--- src/rtl/msgpass_rqst_addr_gen_if.sv ---
// Command/status bundle between the message-pass read controller and the
// request-address sequencer; the sequencer takes the slave side.
interface msgpass_rqst_addr_gen_if #(
  parameter int ADDR_WIDTH = 8,
  parameter int DRC_NUM    = 2,
  parameter int STAT_WIDTH = 16
);
  logic                  buffer_read_begin_i;
  logic                  buffer_read_end_i;
  logic [ADDR_WIDTH-1:0] base_addr_i;
  logic [ADDR_WIDTH-1:0] last_addr_i;
  logic [DRC_NUM-1:0]    is_drc_i;
  logic [ADDR_WIDTH-1:0] addr_o;
  logic                  rd_valid_o;
  logic                  stall_o;
  logic                  busy_o;
  logic                  done_o;
  logic [STAT_WIDTH-1:0] stall_total_o;

  modport master (
    output buffer_read_begin_i, buffer_read_end_i, base_addr_i, last_addr_i, is_drc_i,
    input  addr_o, rd_valid_o, stall_o, busy_o, done_o, stall_total_o
  );

  modport slave (
    input  buffer_read_begin_i, buffer_read_end_i, base_addr_i, last_addr_i, is_drc_i,
    output addr_o, rd_valid_o, stall_o, busy_o, done_o, stall_total_o
  );
endinterface

--- src/rtl/msgpass_rqst_addr_gen.sv ---
// Message-pass buffer read-address sequencer: walks base..last (with wrap) and
// holds the address for extra cycles while the downstream wrapper reports conflicts.
module msgpass_rqst_addr_gen #(
  parameter int ADDR_WIDTH   = 8,
  parameter int DRC_NUM      = 2,
  parameter int STALL_CYCLES = 1,
  parameter int STAT_WIDTH   = 16
) (
  input  logic                   sys_clk,
  input  logic                   rstn,
  msgpass_rqst_addr_gen_if.slave bus
);

  localparam int MAX_STALL = DRC_NUM * STALL_CYCLES;
  localparam int CNT_W     = (MAX_STALL > 1) ? $clog2(MAX_STALL) : 1;

  typedef enum logic [1:0] {S_IDLE, S_READ, S_STALL, S_HOLD} state_e;

  state_e                r_state;
  logic [ADDR_WIDTH-1:0] r_addr;
  logic [ADDR_WIDTH-1:0] r_last;
  logic [CNT_W-1:0]      r_stall_cnt;
  logic [STAT_WIDTH-1:0] r_stall_total;
  logic                  r_rd_valid;
  logic                  r_stall;
  logic                  r_busy;
  logic                  r_done;

  state_e                w_nxt_state;
  logic [ADDR_WIDTH-1:0] w_nxt_addr;
  logic [ADDR_WIDTH-1:0] w_nxt_last;
  logic [CNT_W-1:0]      w_nxt_cnt;
  logic [STAT_WIDTH-1:0] w_nxt_total;
  logic                  w_done;
  logic [CNT_W-1:0]      w_stall_load;

  function automatic int popcount(input logic [DRC_NUM-1:0] v);
    int n;
    n = 0;
    for (int i = 0; i < DRC_NUM; i++) n += int'(v[i]);
    return n;
  endfunction

  // Stall counter holds N-1 so the STALL state lasts exactly N cycles.
  assign w_stall_load = CNT_W'(popcount(bus.is_drc_i) * STALL_CYCLES - 1);

  // NOTE: every variable gets a default before the case so no path leaves it
  // unassigned; otherwise synthesis infers a latch.
  always_comb begin
    w_nxt_state = r_state;
    w_nxt_addr  = r_addr;
    w_nxt_last  = r_last;
    w_nxt_cnt   = r_stall_cnt;
    w_nxt_total = r_stall_total;
    w_done      = 1'b0;
    case (r_state)
      S_IDLE: begin
        if (bus.buffer_read_begin_i) begin
          w_nxt_state = S_READ;
          w_nxt_addr  = bus.base_addr_i;
          w_nxt_last  = bus.last_addr_i;
          w_nxt_total = '0;
        end
      end
      S_READ: begin
        if (bus.buffer_read_end_i) begin
          w_nxt_state = S_IDLE;
          w_done      = 1'b1;
        end else if (bus.is_drc_i != '0) begin
          w_nxt_state = S_STALL;
          w_nxt_cnt   = w_stall_load;
        end else if (r_addr == r_last) begin
          w_nxt_state = S_HOLD;
        end else begin
          w_nxt_addr = r_addr + 1'b1;
        end
      end
      S_STALL: begin
        if (bus.buffer_read_end_i) begin
          w_nxt_state = S_IDLE;
          w_done      = 1'b1;
        end else begin
          w_nxt_total = (r_stall_total == '1) ? r_stall_total : r_stall_total + 1'b1;
          if (r_stall_cnt != '0) begin
            w_nxt_cnt = r_stall_cnt - 1'b1;
          end else if (r_addr == r_last) begin
            w_nxt_state = S_HOLD;
          end else begin
            w_nxt_state = S_READ;
            w_nxt_addr  = r_addr + 1'b1;
          end
        end
      end
      S_HOLD: begin
        if (bus.buffer_read_end_i) begin
          w_nxt_state = S_IDLE;
          w_done      = 1'b1;
        end
      end
      default: w_nxt_state = S_IDLE;
    endcase
  end

  // NOTE: sequential state uses non-blocking assignments so all registers
  // update together from values sampled at the same edge.
  always_ff @(posedge sys_clk or negedge rstn) begin
    if (!rstn) begin
      r_state       <= S_IDLE;
      r_addr        <= '0;
      r_last        <= '0;
      r_stall_cnt   <= '0;
      r_stall_total <= '0;
      r_rd_valid    <= 1'b0;
      r_stall       <= 1'b0;
      r_busy        <= 1'b0;
      r_done        <= 1'b0;
    end else begin
      r_state       <= w_nxt_state;
      r_addr        <= w_nxt_addr;
      r_last        <= w_nxt_last;
      r_stall_cnt   <= w_nxt_cnt;
      r_stall_total <= w_nxt_total;
      r_rd_valid    <= (w_nxt_state == S_READ) || (w_nxt_state == S_STALL);
      r_stall       <= (w_nxt_state == S_STALL);
      r_busy        <= (w_nxt_state != S_IDLE);
      r_done        <= w_done;
    end
  end

  assign bus.addr_o        = r_addr;
  assign bus.rd_valid_o    = r_rd_valid;
  assign bus.stall_o       = r_stall;
  assign bus.busy_o        = r_busy;
  assign bus.done_o        = r_done;
  assign bus.stall_total_o = r_stall_total;

endmodule

--- src/flat_wrapper.sv ---
// flat-port wrapper written by rule: the top's interface ports become plain ports
module msgpass_rqst_addr_gen_flat 
#(
  parameter int ADDR_WIDTH   = 8,
  parameter int DRC_NUM      = 2,
  parameter int STALL_CYCLES = 1,
  parameter int STAT_WIDTH   = 16
)
  (sys_clk, rstn, bus_buffer_read_begin_i, bus_buffer_read_end_i, bus_base_addr_i, bus_last_addr_i, bus_is_drc_i, bus_addr_o, bus_rd_valid_o, bus_stall_o, bus_busy_o, bus_done_o, bus_stall_total_o);
  msgpass_rqst_addr_gen_if #(.ADDR_WIDTH(ADDR_WIDTH), .DRC_NUM(DRC_NUM), .STAT_WIDTH(STAT_WIDTH)) bus_i ();
  input  logic sys_clk;
  input  logic rstn;
  input wire logic [$bits(bus_i.buffer_read_begin_i)-1:0] bus_buffer_read_begin_i;
  input wire logic [$bits(bus_i.buffer_read_end_i)-1:0] bus_buffer_read_end_i;
  input wire logic [$bits(bus_i.base_addr_i)-1:0] bus_base_addr_i;
  input wire logic [$bits(bus_i.last_addr_i)-1:0] bus_last_addr_i;
  input wire logic [$bits(bus_i.is_drc_i)-1:0] bus_is_drc_i;
  output wire logic [$bits(bus_i.addr_o)-1:0] bus_addr_o;
  output wire logic [$bits(bus_i.rd_valid_o)-1:0] bus_rd_valid_o;
  output wire logic [$bits(bus_i.stall_o)-1:0] bus_stall_o;
  output wire logic [$bits(bus_i.busy_o)-1:0] bus_busy_o;
  output wire logic [$bits(bus_i.done_o)-1:0] bus_done_o;
  output wire logic [$bits(bus_i.stall_total_o)-1:0] bus_stall_total_o;
  assign bus_i.buffer_read_begin_i = bus_buffer_read_begin_i;
  assign bus_i.buffer_read_end_i = bus_buffer_read_end_i;
  assign bus_i.base_addr_i = bus_base_addr_i;
  assign bus_i.last_addr_i = bus_last_addr_i;
  assign bus_i.is_drc_i = bus_is_drc_i;
  assign bus_addr_o = bus_i.addr_o;
  assign bus_rd_valid_o = bus_i.rd_valid_o;
  assign bus_stall_o = bus_i.stall_o;
  assign bus_busy_o = bus_i.busy_o;
  assign bus_done_o = bus_i.done_o;
  assign bus_stall_total_o = bus_i.stall_total_o;
  msgpass_rqst_addr_gen #(.ADDR_WIDTH(ADDR_WIDTH), .DRC_NUM(DRC_NUM), .STALL_CYCLES(STALL_CYCLES), .STAT_WIDTH(STAT_WIDTH)) u_core (.sys_clk(sys_clk), .rstn(rstn), .bus(bus_i));
endmodule
--- config.mk ---
export PLATFORM = asap7
export DESIGN_NAME = msgpass_rqst_addr_gen_flat
export DESIGN_NICKNAME = d
export VERILOG_FILES = /design/src/rtl/msgpass_rqst_addr_gen_if.sv /design/src/rtl/msgpass_rqst_addr_gen.sv /design/src/flat_wrapper.sv
export SDC_FILE = /design/constraint.sdc
export NUM_CORES = 1
export LEC_CHECK = 0
export ABC_AREA = 1
export BUFFER_PORTS_ARGS = -buffer_cell BUFx2_ASAP7_75t_R
export CELL_PAD_IN_SITES_DETAIL_PLACEMENT = 2
export CELL_PAD_IN_SITES_GLOBAL_PLACEMENT = 2
export CORE_MARGIN = 2
export CORE_UTILIZATION = 30
export CORNER = TC
export CTS_CLUSTER_SIZE = 25
export DETAILED_ROUTE_END_ITERATION = 8
export PLACE_DENSITY_LB_ADDON = 0.1
export SLEW_MARGIN = 20
export SYNTH_ARGS = -nofsm -noshare
export SYNTH_HDL_FRONTEND = slang
export SYNTH_SLANG_ARGS = --single-unit
--- constraint.sdc ---
# times in ps, capacitances in fF
create_clock -name sys_clk -period 420 [get_ports sys_clk]
set_input_delay 0 -clock sys_clk [delete_from_list [all_inputs] [get_ports sys_clk]]
set_output_delay 0 -clock sys_clk [all_outputs]
set_load 2 [all_outputs]
==> impl_metrics.ini, run 1 <==
[outcome]
outcome = finished clean

[run]
cap_violations = 0

[floorplanning]
core.rowCount = 41
start_util_pct = 31.4
die-area_um2 = 240
core_area_um2 = 126
ios = 50
die_width_um = 15.5
dieHeight_um = 15.5

[yosys]
avgSynthCellArea_um2 = 0.136
synthDistinctLibCells = 32
synth_warnings = 1
synthTopCellsByArea = DFFASRHQNx1 (37%), OAI21x1 (8.5%), NOR2x1 (8.2%), NAND2x1 (6.6%), XOR2x2 (5.7%)
ys_seq_elements = 39
yosysTopAreaCell = DFFASRHQNx1
yosysSeqAreaShare_pct = 37.3
netlist_area_um2 = 39.6
synthCells = 292
synth_top_area_share_pct = 37.3

[timing]
hold_viol = 0
min_period_over_period_pct = 77.2
max_freq_mhz = 3080
max_slew_margin_pct = 42.5
setup_violations = 0
worstMarginPinSlew_ps = 184
rsz0062_at_grt = false
drv_slew = 0
setup_tns_ps = 0
skew_ps = 4.38
min_period_ps = 324

[clocking]
clk_latency_ps = 57
cts.repair_timing.setup_buffer_count = 0
numCtsBuffers = 5
hold_buffers = 48
clk_path_buf_depth = 2
htreeDepth = 2
clock_tree.root_cell = BUFx4
postCtsResizedCells = 0
cts.clk_slew.worst_paths_ps = 24
cts_sinks = 39
cts_tree = done

[power_and_ir_drop]
p_sw_uw = 311
power_uw = 687
p_seq_share_pct = 30.9
comb_power_share_pct = 60.0
clkPwrFrac_pct = 9.1
p_per_area_nw_per_um2 = 13600
p_sw_share_pct = 45.3
intPower_uw = 375
cellLeakagePower_uw = 0.0343
peakVddDrop_mv = 2.70

[setup_path]
r2r_cells = 7
crit_type = flip-flop to flip-flop
cp_top_family = simple AND/OR/NAND/NOR gates
cp.depth = 7
crit_path_start_kind = flip-flop
crit_chain = INVx2 -> OR3x1 -> BUFx3 -> AND3x2 -> INVx5 -> NAND2x2 -> OAI21x1
worst_ep_required_time_ps = 471
cp-end-kind = flip-flop
max_stage_delay_ps = 84
arrival_ps = 376
path_buf_inv = 3
critPathMaxFanout = 17
crit_start = u_core.r_state[0]
r2r-end = u_core.bus.addr_o[3]
endpoint = u_core.bus.addr_o[3]
r2r_slack_ps = 96
cpMaxStageDelayCell = DFFASRHQNx1
timing.rr.start = u_core.r_state[0]

[cells_and_area]
fin_nets = 452
n_antenna_cell = 0
final_layout_size_suffix_gt1_share_pct = 39.8
finalInstanceArea_um2 = 50.5
area_growth_pct = 27.6
final_cells = 512

[placed_design]
post_dp_cell_area_um2 = 46.4
io_buffers = 49
dp_hpwl_um = 674
gp_congestion = 0.521
post-place-cells = 457

[route]
wl_per_cell_um = 1.72
ant_nets = 0
drt_iter0_drc = 48
vias = 2828
remaining_drc_errors = 0
drt_wl_total_um = 883
via_per_inst = 5.52
drtPass1Iterations = 3

[global_route]
grt_pass1_wl_um = 1450
grt_overflow = 0
grt_pass1_vias = 2925
grt_start_max_net_pins = 40
grt_usage_pct = 4.65

[hold_path]
holdCritPathClass = primary input to flip-flop
==> kinds of logic (layout without fill, tap and decap cells) <==
| kind of cell | after synthesis | in the layout | share of synthesized area (%) |
|---|---|---|---|
| compound gates | 67 | 67 | 18.4 |
| xor+xnor | 18 | 18 | 7.32 |
| buf+inv | 51 | 151 | 8.28 |
| flops | 39 | 39 | 37.3 |
| other cells | 1 | 39 | 0.110 |
| simple gates | 116 | 116 | 28.5 |
==> power by group through the flow <==
stage	logic, uW	clock network, uW	registers (uW)
4_1_cts	418	64.6	214
6_report	412	62.3	212
3_5_place_dp	396	0	217
5_1_grt	436	67.8	217
2_1_floorplan	347	0	209
3_3_place_gp	393	0	217
==> registers in the layout, indices dropped and copies added (netlist names) <==
| signal | flops |
|---|---|
| u_core.r_state | 2 |
| u_core.bus.done_o | 1 |
| u_core.bus.rd_valid_o | 1 |
| u_core.r_last | 8 |
| u_core.bus.addr_o | 8 |
| u_core.bus.busy_o | 1 |
| u_core.r_stall_cnt | 1 |
| u_core.bus.stall_o | 1 |
| u_core.bus.stall_total_o | 16 |
==> Yosys cell counts <==
master / count
AND2x2: 12
AND3x1: 7
AND3x2: 1
AND4x1: 1
AND5x1: 2
AO21x1: 13
AOI21x1: 13
AOI22x1: 1
BUFx12f: 3
BUFx2: 3
BUFx4f: 1
BUFx6f: 1
DFFASRHQNx1: 39
INVx1: 37
INVx2: 5
INVx5: 1
NAND2x1: 30
NAND2x2: 11
NAND3x1: 2
NOR2x1: 37
NOR2x2: 3
NOR3x1: 1
OA21x2: 11
OAI21x1: 29
OR2x2: 1
OR3x1: 6
OR3x2: 1
OR4x1: 1
TIEHIx1: 1
XNOR2x2: 3
XOR2x1: 1
XOR2x2: 14
==> stage by stage <==
stage          util [%]  hold slack, ps  setup slack (ps)
5_1_grt            40.1            1.03              82.8
3_3_place_gp       36.8            27.2              89.7
2_1_floorplan         -           -21.2               143
6_report           40.1            2.67              95.8
4_1_cts            40.1            1.95              91.9
3_5_place_dp       36.8            27.4              91.4
==> metal layers <==
| metal | track usage, % | wire, um |
|---|---|---|
| M5 | 1.19 | 22 |
| M7 | 0 | 0 |
| M4 | 2.12 | 60 |
| M6 | 0 | 0 |
| M2 | 8.97 | 340 |
| M3 | 10.2 | 459 |
==> placed cells by master (no fill, tap or decap), types with 12 or more instances in the layout <==
cell         count
INVx1           37
DFFASRHQNx1     39
AOI21x1         13
TIEHIx1         39
NOR2x1          37
AND2x2          12
AO21x1          13
XOR2x2          14
BUFx2           98
NAND2x1         30
OAI21x1         29
==> area by class of cell <==
type                       instances  area, um2
clock buffer                       6      0.583
tie                               39       1.71
inverter                          43       2.01
tap                               82       2.39
multi-input combinational        201       21.5
fill                             844       75.6
sequential                        39       14.8
clock inverter                     1     0.0729
timing repair buffer             101       7.48
==> how the worst min path moves through the flow <==
stage / slack [ps] / to / depth (start not counted) / start
global route: 1 / u_core.r_stall_cnt / 4 / bus_is_drc_i[1]
detailed placement: 27 / u_core.r_last[7] / 2 / bus_last_addr_i[7]
floorplan: -21 / u_core.bus.addr_o[0] / 0 / rstn
finish: 3 / u_core.bus.stall_o / 5 / bus_is_drc_i[1]
global placement: 27 / u_core.r_last[6] / 2 / bus_last_addr_i[6]
CTS: 2 / u_core.r_stall_cnt / 4 / bus_is_drc_i[1]
==> worst reg2reg max path: stages (launching register included) <==
cell	delay, ps
DFFASRHQNx1	84
INVx2	26
OR3x1	29
BUFx3	40
AND3x2	69
INVx5	20
NAND2x2	35
OAI21x1	16
Power figures use the tool's default switching activity.
==> inputs of run 2 (changes only) <==
clock period = 310 ps   (was 420 ps; I/O delays follow)
==> impl_metrics.ini, run 2 (same netlist as run 1, synthesis figures left out) <==
[outcome]
outcome = finished clean

[setup_path]
crit_start = u_core.bus.stall_total_o[5]
crit_type = flip-flop to flip-flop
timing.rr.start = u_core.bus.stall_total_o[5]
r2r_cells = 8
cp-end-kind = flip-flop
critPathMaxFanout = 10
worst_ep_required_time_ps = 359
endpoint = u_core.bus.stall_total_o[0]
r2r_slack_ps = 19
arrival_ps = 340
r2r-end = u_core.bus.stall_total_o[0]
crit_path_start_kind = flip-flop

[global_route]
grt_pass1_wl_um = 1480
grt_usage_pct = 4.71
grt_start_max_net_pins = 40
grt_pass1_vias = 2962
grt_overflow = 0

[clocking]
cts.repair_timing.setup_buffer_count = 0
postCtsResizedCells = 0
numCtsBuffers = 5
clock_tree.root_cell = BUFx4
htreeDepth = 2
cts_sinks = 39
cts.clk_slew.worst_paths_ps = 24
clk_path_buf_depth = 2
hold_buffers = 48
clk_latency_ps = 57
cts_tree = done

[power_and_ir_drop]
clkPwrFrac_pct = 10.5
cellLeakagePower_uw = 0.0366
comb_power_share_pct = 60.5
p_per_area_nw_per_um2 = 18800
p_seq_share_pct = 29.0
p_sw_share_pct = 43.7
p_sw_uw = 425
peakVddDrop_mv = 3.78
intPower_uw = 547

[placed_design]
post-place-cells = 469
io_buffers = 49
gp_congestion = 0.530
dp_hpwl_um = 701
place_ws_ps = 13.7

[timing]
setup_tns_ps = 0
drv_slew = 0
min_period_ps = 291
skew_ps = 4.23
max_freq_mhz = 3440
finalHoldWorstSlack_ps = 3.51
worst_slack_ps = 19.1
hold_viol = 0
rsz0062_at_grt = false
worstMarginPinSlew_ps = 182
min_period_over_period_pct = 93.9
setup_violations = 0
max_slew_margin_pct = 43.3

[run]
cap_violations = 0

[cells_and_area]
layout_commonest_cell = BUFx2
area_growth_pct = 30.8
largest_reg_flops = 16
final_cell_mix = BUFx2 (97), DFFASRHQNx1 (39), TIEHIx1 (39)
final_cells = 524
final_layout_size_suffix_gt1_share_pct = 41.4
n_antenna_cell = 0
fin_nets = 464

[floorplanning]
ios = 50
start_util_pct = 31.4
core_area_um2 = 126
die_width_um = 15.5
dieHeight_um = 15.5
core.rowCount = 41
die-area_um2 = 240

[route]
via_per_inst = 5.37
remaining_drc_errors = 0
m3_length_um = 459
m2_length_um = 337
drtPass1Iterations = 2
ant_nets = 0
drt_wl_total_um = 897
vias = 2816
wl_m4_um = 66
drt_iter0_drc = 31
wl_per_cell_um = 1.71

[hold_path]
holdCritPathClass = primary input to flip-flop
run 2: cell types whose count changed in the layout (fill, tap and decap cells not counted):
cell	delta
BUFx8	+1
BUFx2	-1
INVx3	-1
BUFx10	+1
BUFx3	+12
run 2: worst min-delay path by stage:
stage | start | end | cells past startpoint
floorplan | rstn | u_core.bus.addr_o[0] | 0
global route | bus_is_drc_i[1] | u_core.r_stall_cnt | 4
detailed placement | bus_last_addr_i[6] | u_core.r_last[6] | 2
CTS | bus_is_drc_i[1] | u_core.r_stall_cnt | 4
global placement | bus_last_addr_i[7] | u_core.r_last[7] | 2
finish | bus_is_drc_i[1] | u_core.r_stall_cnt | 4
run 2: power groups by stage:
stage / registers (uW) / logic (uW) / clock network, uW
global placement: 288 / 562 / 0
global route: 288 / 623 / 110
finish: 282 / 588 / 102
floorplan: 283 / 471 / 0
CTS: 285 / 596 / 106
detailed placement: 289 / 566 / 0
run 2: stage by stage:
step / util, % / area (um2) / total power [uW]
after global routing: 41.1 / 51.8 / 1020
after global placement: 37.6 / 47.4 / 850
after floorplan: - / 41.3 / 754
after detailed placement: 37.6 / 47.4 / 855
final: 41.1 / 51.8 / 972
after CTS: 41.1 / 51.8 / 986
run 2: critical path: stages (launching register included):
cell	delay, ps
DFFASRHQNx1	74
OR4x1	50
NOR2x2	26
NAND2x2	18
OAI21x1	20
NAND2x2	22
BUFx3	40
NAND2x2	18
OAI21x1	12
run 2: cell type report:
cell class | count | area, um2
multi-input combinational | 201 | 21.5
tap | 82 | 2.39
tie | 39 | 1.71
clock buffer | 7 | 0.889
timing repair buffer | 113 | 8.53
fill | 853 | 74.3
sequential | 39 | 14.8
inverter | 43 | 2.01
run 2: routing by layer:
layer  global-route usage (%)  vias to the layer above  part of all wire (%)
M7                          0                        -                     0
M6                          0                        0                     0
M5                       1.49                        0                   3.7
M4                       2.20                       31                   7.4
M3                       10.0                       82                    51
M2                       9.16                     1525                    38
M1                          -                     1178                     -
==> inputs of run 3 (changes only) <==
clock period = 370 ps   (was 310 ps; I/O delays follow)
==> impl_metrics.ini, run 3 (same netlist as run 1, synthesis figures left out) <==
[outcome]
outcome = finished, violations left
violations = negative hold slack

[cells_and_area]
finalInstanceArea_um2 = 50.8
final_cell_mix = BUFx2 (98), DFFASRHQNx1 (39), TIEHIx1 (39)
area_growth_pct = 28.3
layout_commonest_cell = BUFx2
fin_nets = 453
final_layout_size_suffix_gt1_share_pct = 40.0
largest_reg_flops = 16
n_antenna_cell = 0

[clocking]
clk_latency_ps = 57
cts_tree = done
clk_path_buf_depth = 2
cts.repair_timing.setup_buffer_count = 0
clock_tree.root_cell = BUFx4
htreeDepth = 2
postCtsResizedCells = 0
numCtsBuffers = 5
cts.clk_slew.worst_paths_ps = 24
cts_sinks = 39
hold_buffers = 48

[setup_path]
cp.depth = 8
endpoint = u_core.bus.stall_total_o[6]
arrival_ps = 368
critPathMaxFanout = 11
cpMostUsedCell = NAND2x2
cpMaxStageDelayCell = DFFASRHQNx1
max_stage_delay_ps = 84
path_buf_inv = 1
worst_ep_required_time_ps = 421
cp-end-kind = flip-flop
cp_top_family = simple AND/OR/NAND/NOR gates
r2r-end = u_core.bus.stall_total_o[6]
timing.rr.start = u_core.bus.stall_total_o[3]
crit_type = flip-flop to flip-flop
crit_chain = OR4x1 -> NOR2x2 -> NAND2x2 -> OAI21x1 -> NAND2x2 -> BUFx3 -> NAND2x2 -> OAI21x1
r2r_cells = 8
crit_start = u_core.bus.stall_total_o[3]
crit_path_start_kind = flip-flop
r2r_slack_ps = 53

[floorplanning]
start_util_pct = 31.4
die-area_um2 = 240
ios = 50
dieHeight_um = 15.5
die_width_um = 15.5
core.rowCount = 41
core_area_um2 = 126

[global_route]
grt_pass1_vias = 2940
grt_pass1_wl_um = 1460
grt_start_max_net_pins = 40
grt_overflow = 0
grt_usage_pct = 4.67

[route]
m3_length_um = 466
remaining_drc_errors = 0
m2_length_um = 341
drtPass1Iterations = 2
via_per_inst = 5.51
drt_wl_total_um = 895
wl_m4_um = 63
wl_per_cell_um = 1.74
drt_iter0_drc = 96
top_layer = M5
ant_nets = 0
vias = 2832

[hold_path]
holdCritPathClass = primary input to asynchronous set/reset pin

[placed_design]
post_dp_cell_area_um2 = 46.4
io_buffers = 49
gp_congestion = 0.518
dp_hpwl_um = 680

[timing]
max_slew_margin_pct = 42.4
max_freq_mhz = 3160
rsz0062_at_grt = false
min_period_over_period_pct = 85.6
drv_slew = 0
worstMarginPinSlew_ps = 184
setup_tns_ps = 0
skew_ps = 3.58
hold_viol = 1
setup_violations = 0
min_period_ps = 317
finalHoldWorstSlack_ps = -1.08

[run]
cap_violations = 0

[power_and_ir_drop]
p_per_area_nw_per_um2 = 15700
cellLeakagePower_uw = 0.0347
peakVddDrop_mv = 2.88
[run 3: cell count changes in the layout (fill, tap and decap cells not counted), sizes merged]
cell / before / now
BUF: 120 / 110
[run 3: routing by layer]
metal / vias to the layer above / GRT usage (%)
M1: 1156 / -
M2: 1570 / 9.27
M3: 79 / 10.0
M4: 27 / 2.15
M5: 0 / 1.22
M6: 0 / 0
M7: - / 0
[run 3: report_power, final]
part	switching (uW)	total, uW	internal (uW)
registers	58.8	242	184
logic	254	468	214
clock network	42.2	87.3	45.1
[run 3: layout make-up]
type | count | area [um2]
clock buffer | 8 | 0.933
fill | 829 | 75.3
inverter | 43 | 2.01
multi-input combinational | 201 | 21.5
sequential | 39 | 14.8
tap | 82 | 2.39
tie | 39 | 1.71
timing repair buffer | 102 | 7.51
[run 3: worst min-delay path by stage]
stage / start / cells after the start / endpoint
floorplan: rstn / 0 / u_core.bus.addr_o[0]
global placement: bus_last_addr_i[7] / 2 / u_core.r_last[7]
detailed placement: bus_last_addr_i[7] / 2 / u_core.r_last[7]
CTS: bus_is_drc_i[1] / 4 / u_core.r_stall_cnt
global route: bus_is_drc_i[1] / 4 / u_core.r_stall_cnt
finish: rstn / 3 / u_core.bus.addr_o[4]
[run 3: through the flow]
step	hold slack, ps	worst slack (ps)	util [%]	total power [uW]	std cells
floorplan	-21.2	92.8	-	631	330
global placement	27.2	55.5	36.8	693	458
detailed placement	27.4	49.5	36.8	697	458
CTS	1.12	51.5	40.3	807	514
global route	0.799	37.1	40.3	839	514
finish	-1.08	53.4	40.3	798	514
[run 3: worst reg2reg max path: stages, from the launching register on]
cell	delay [ps]
DFFASRHQNx1	84
OR4x1	52
NOR2x2	27
NAND2x2	18
OAI21x1	20
NAND2x2	32
BUFx3	45
NAND2x2	21
OAI21x1	12
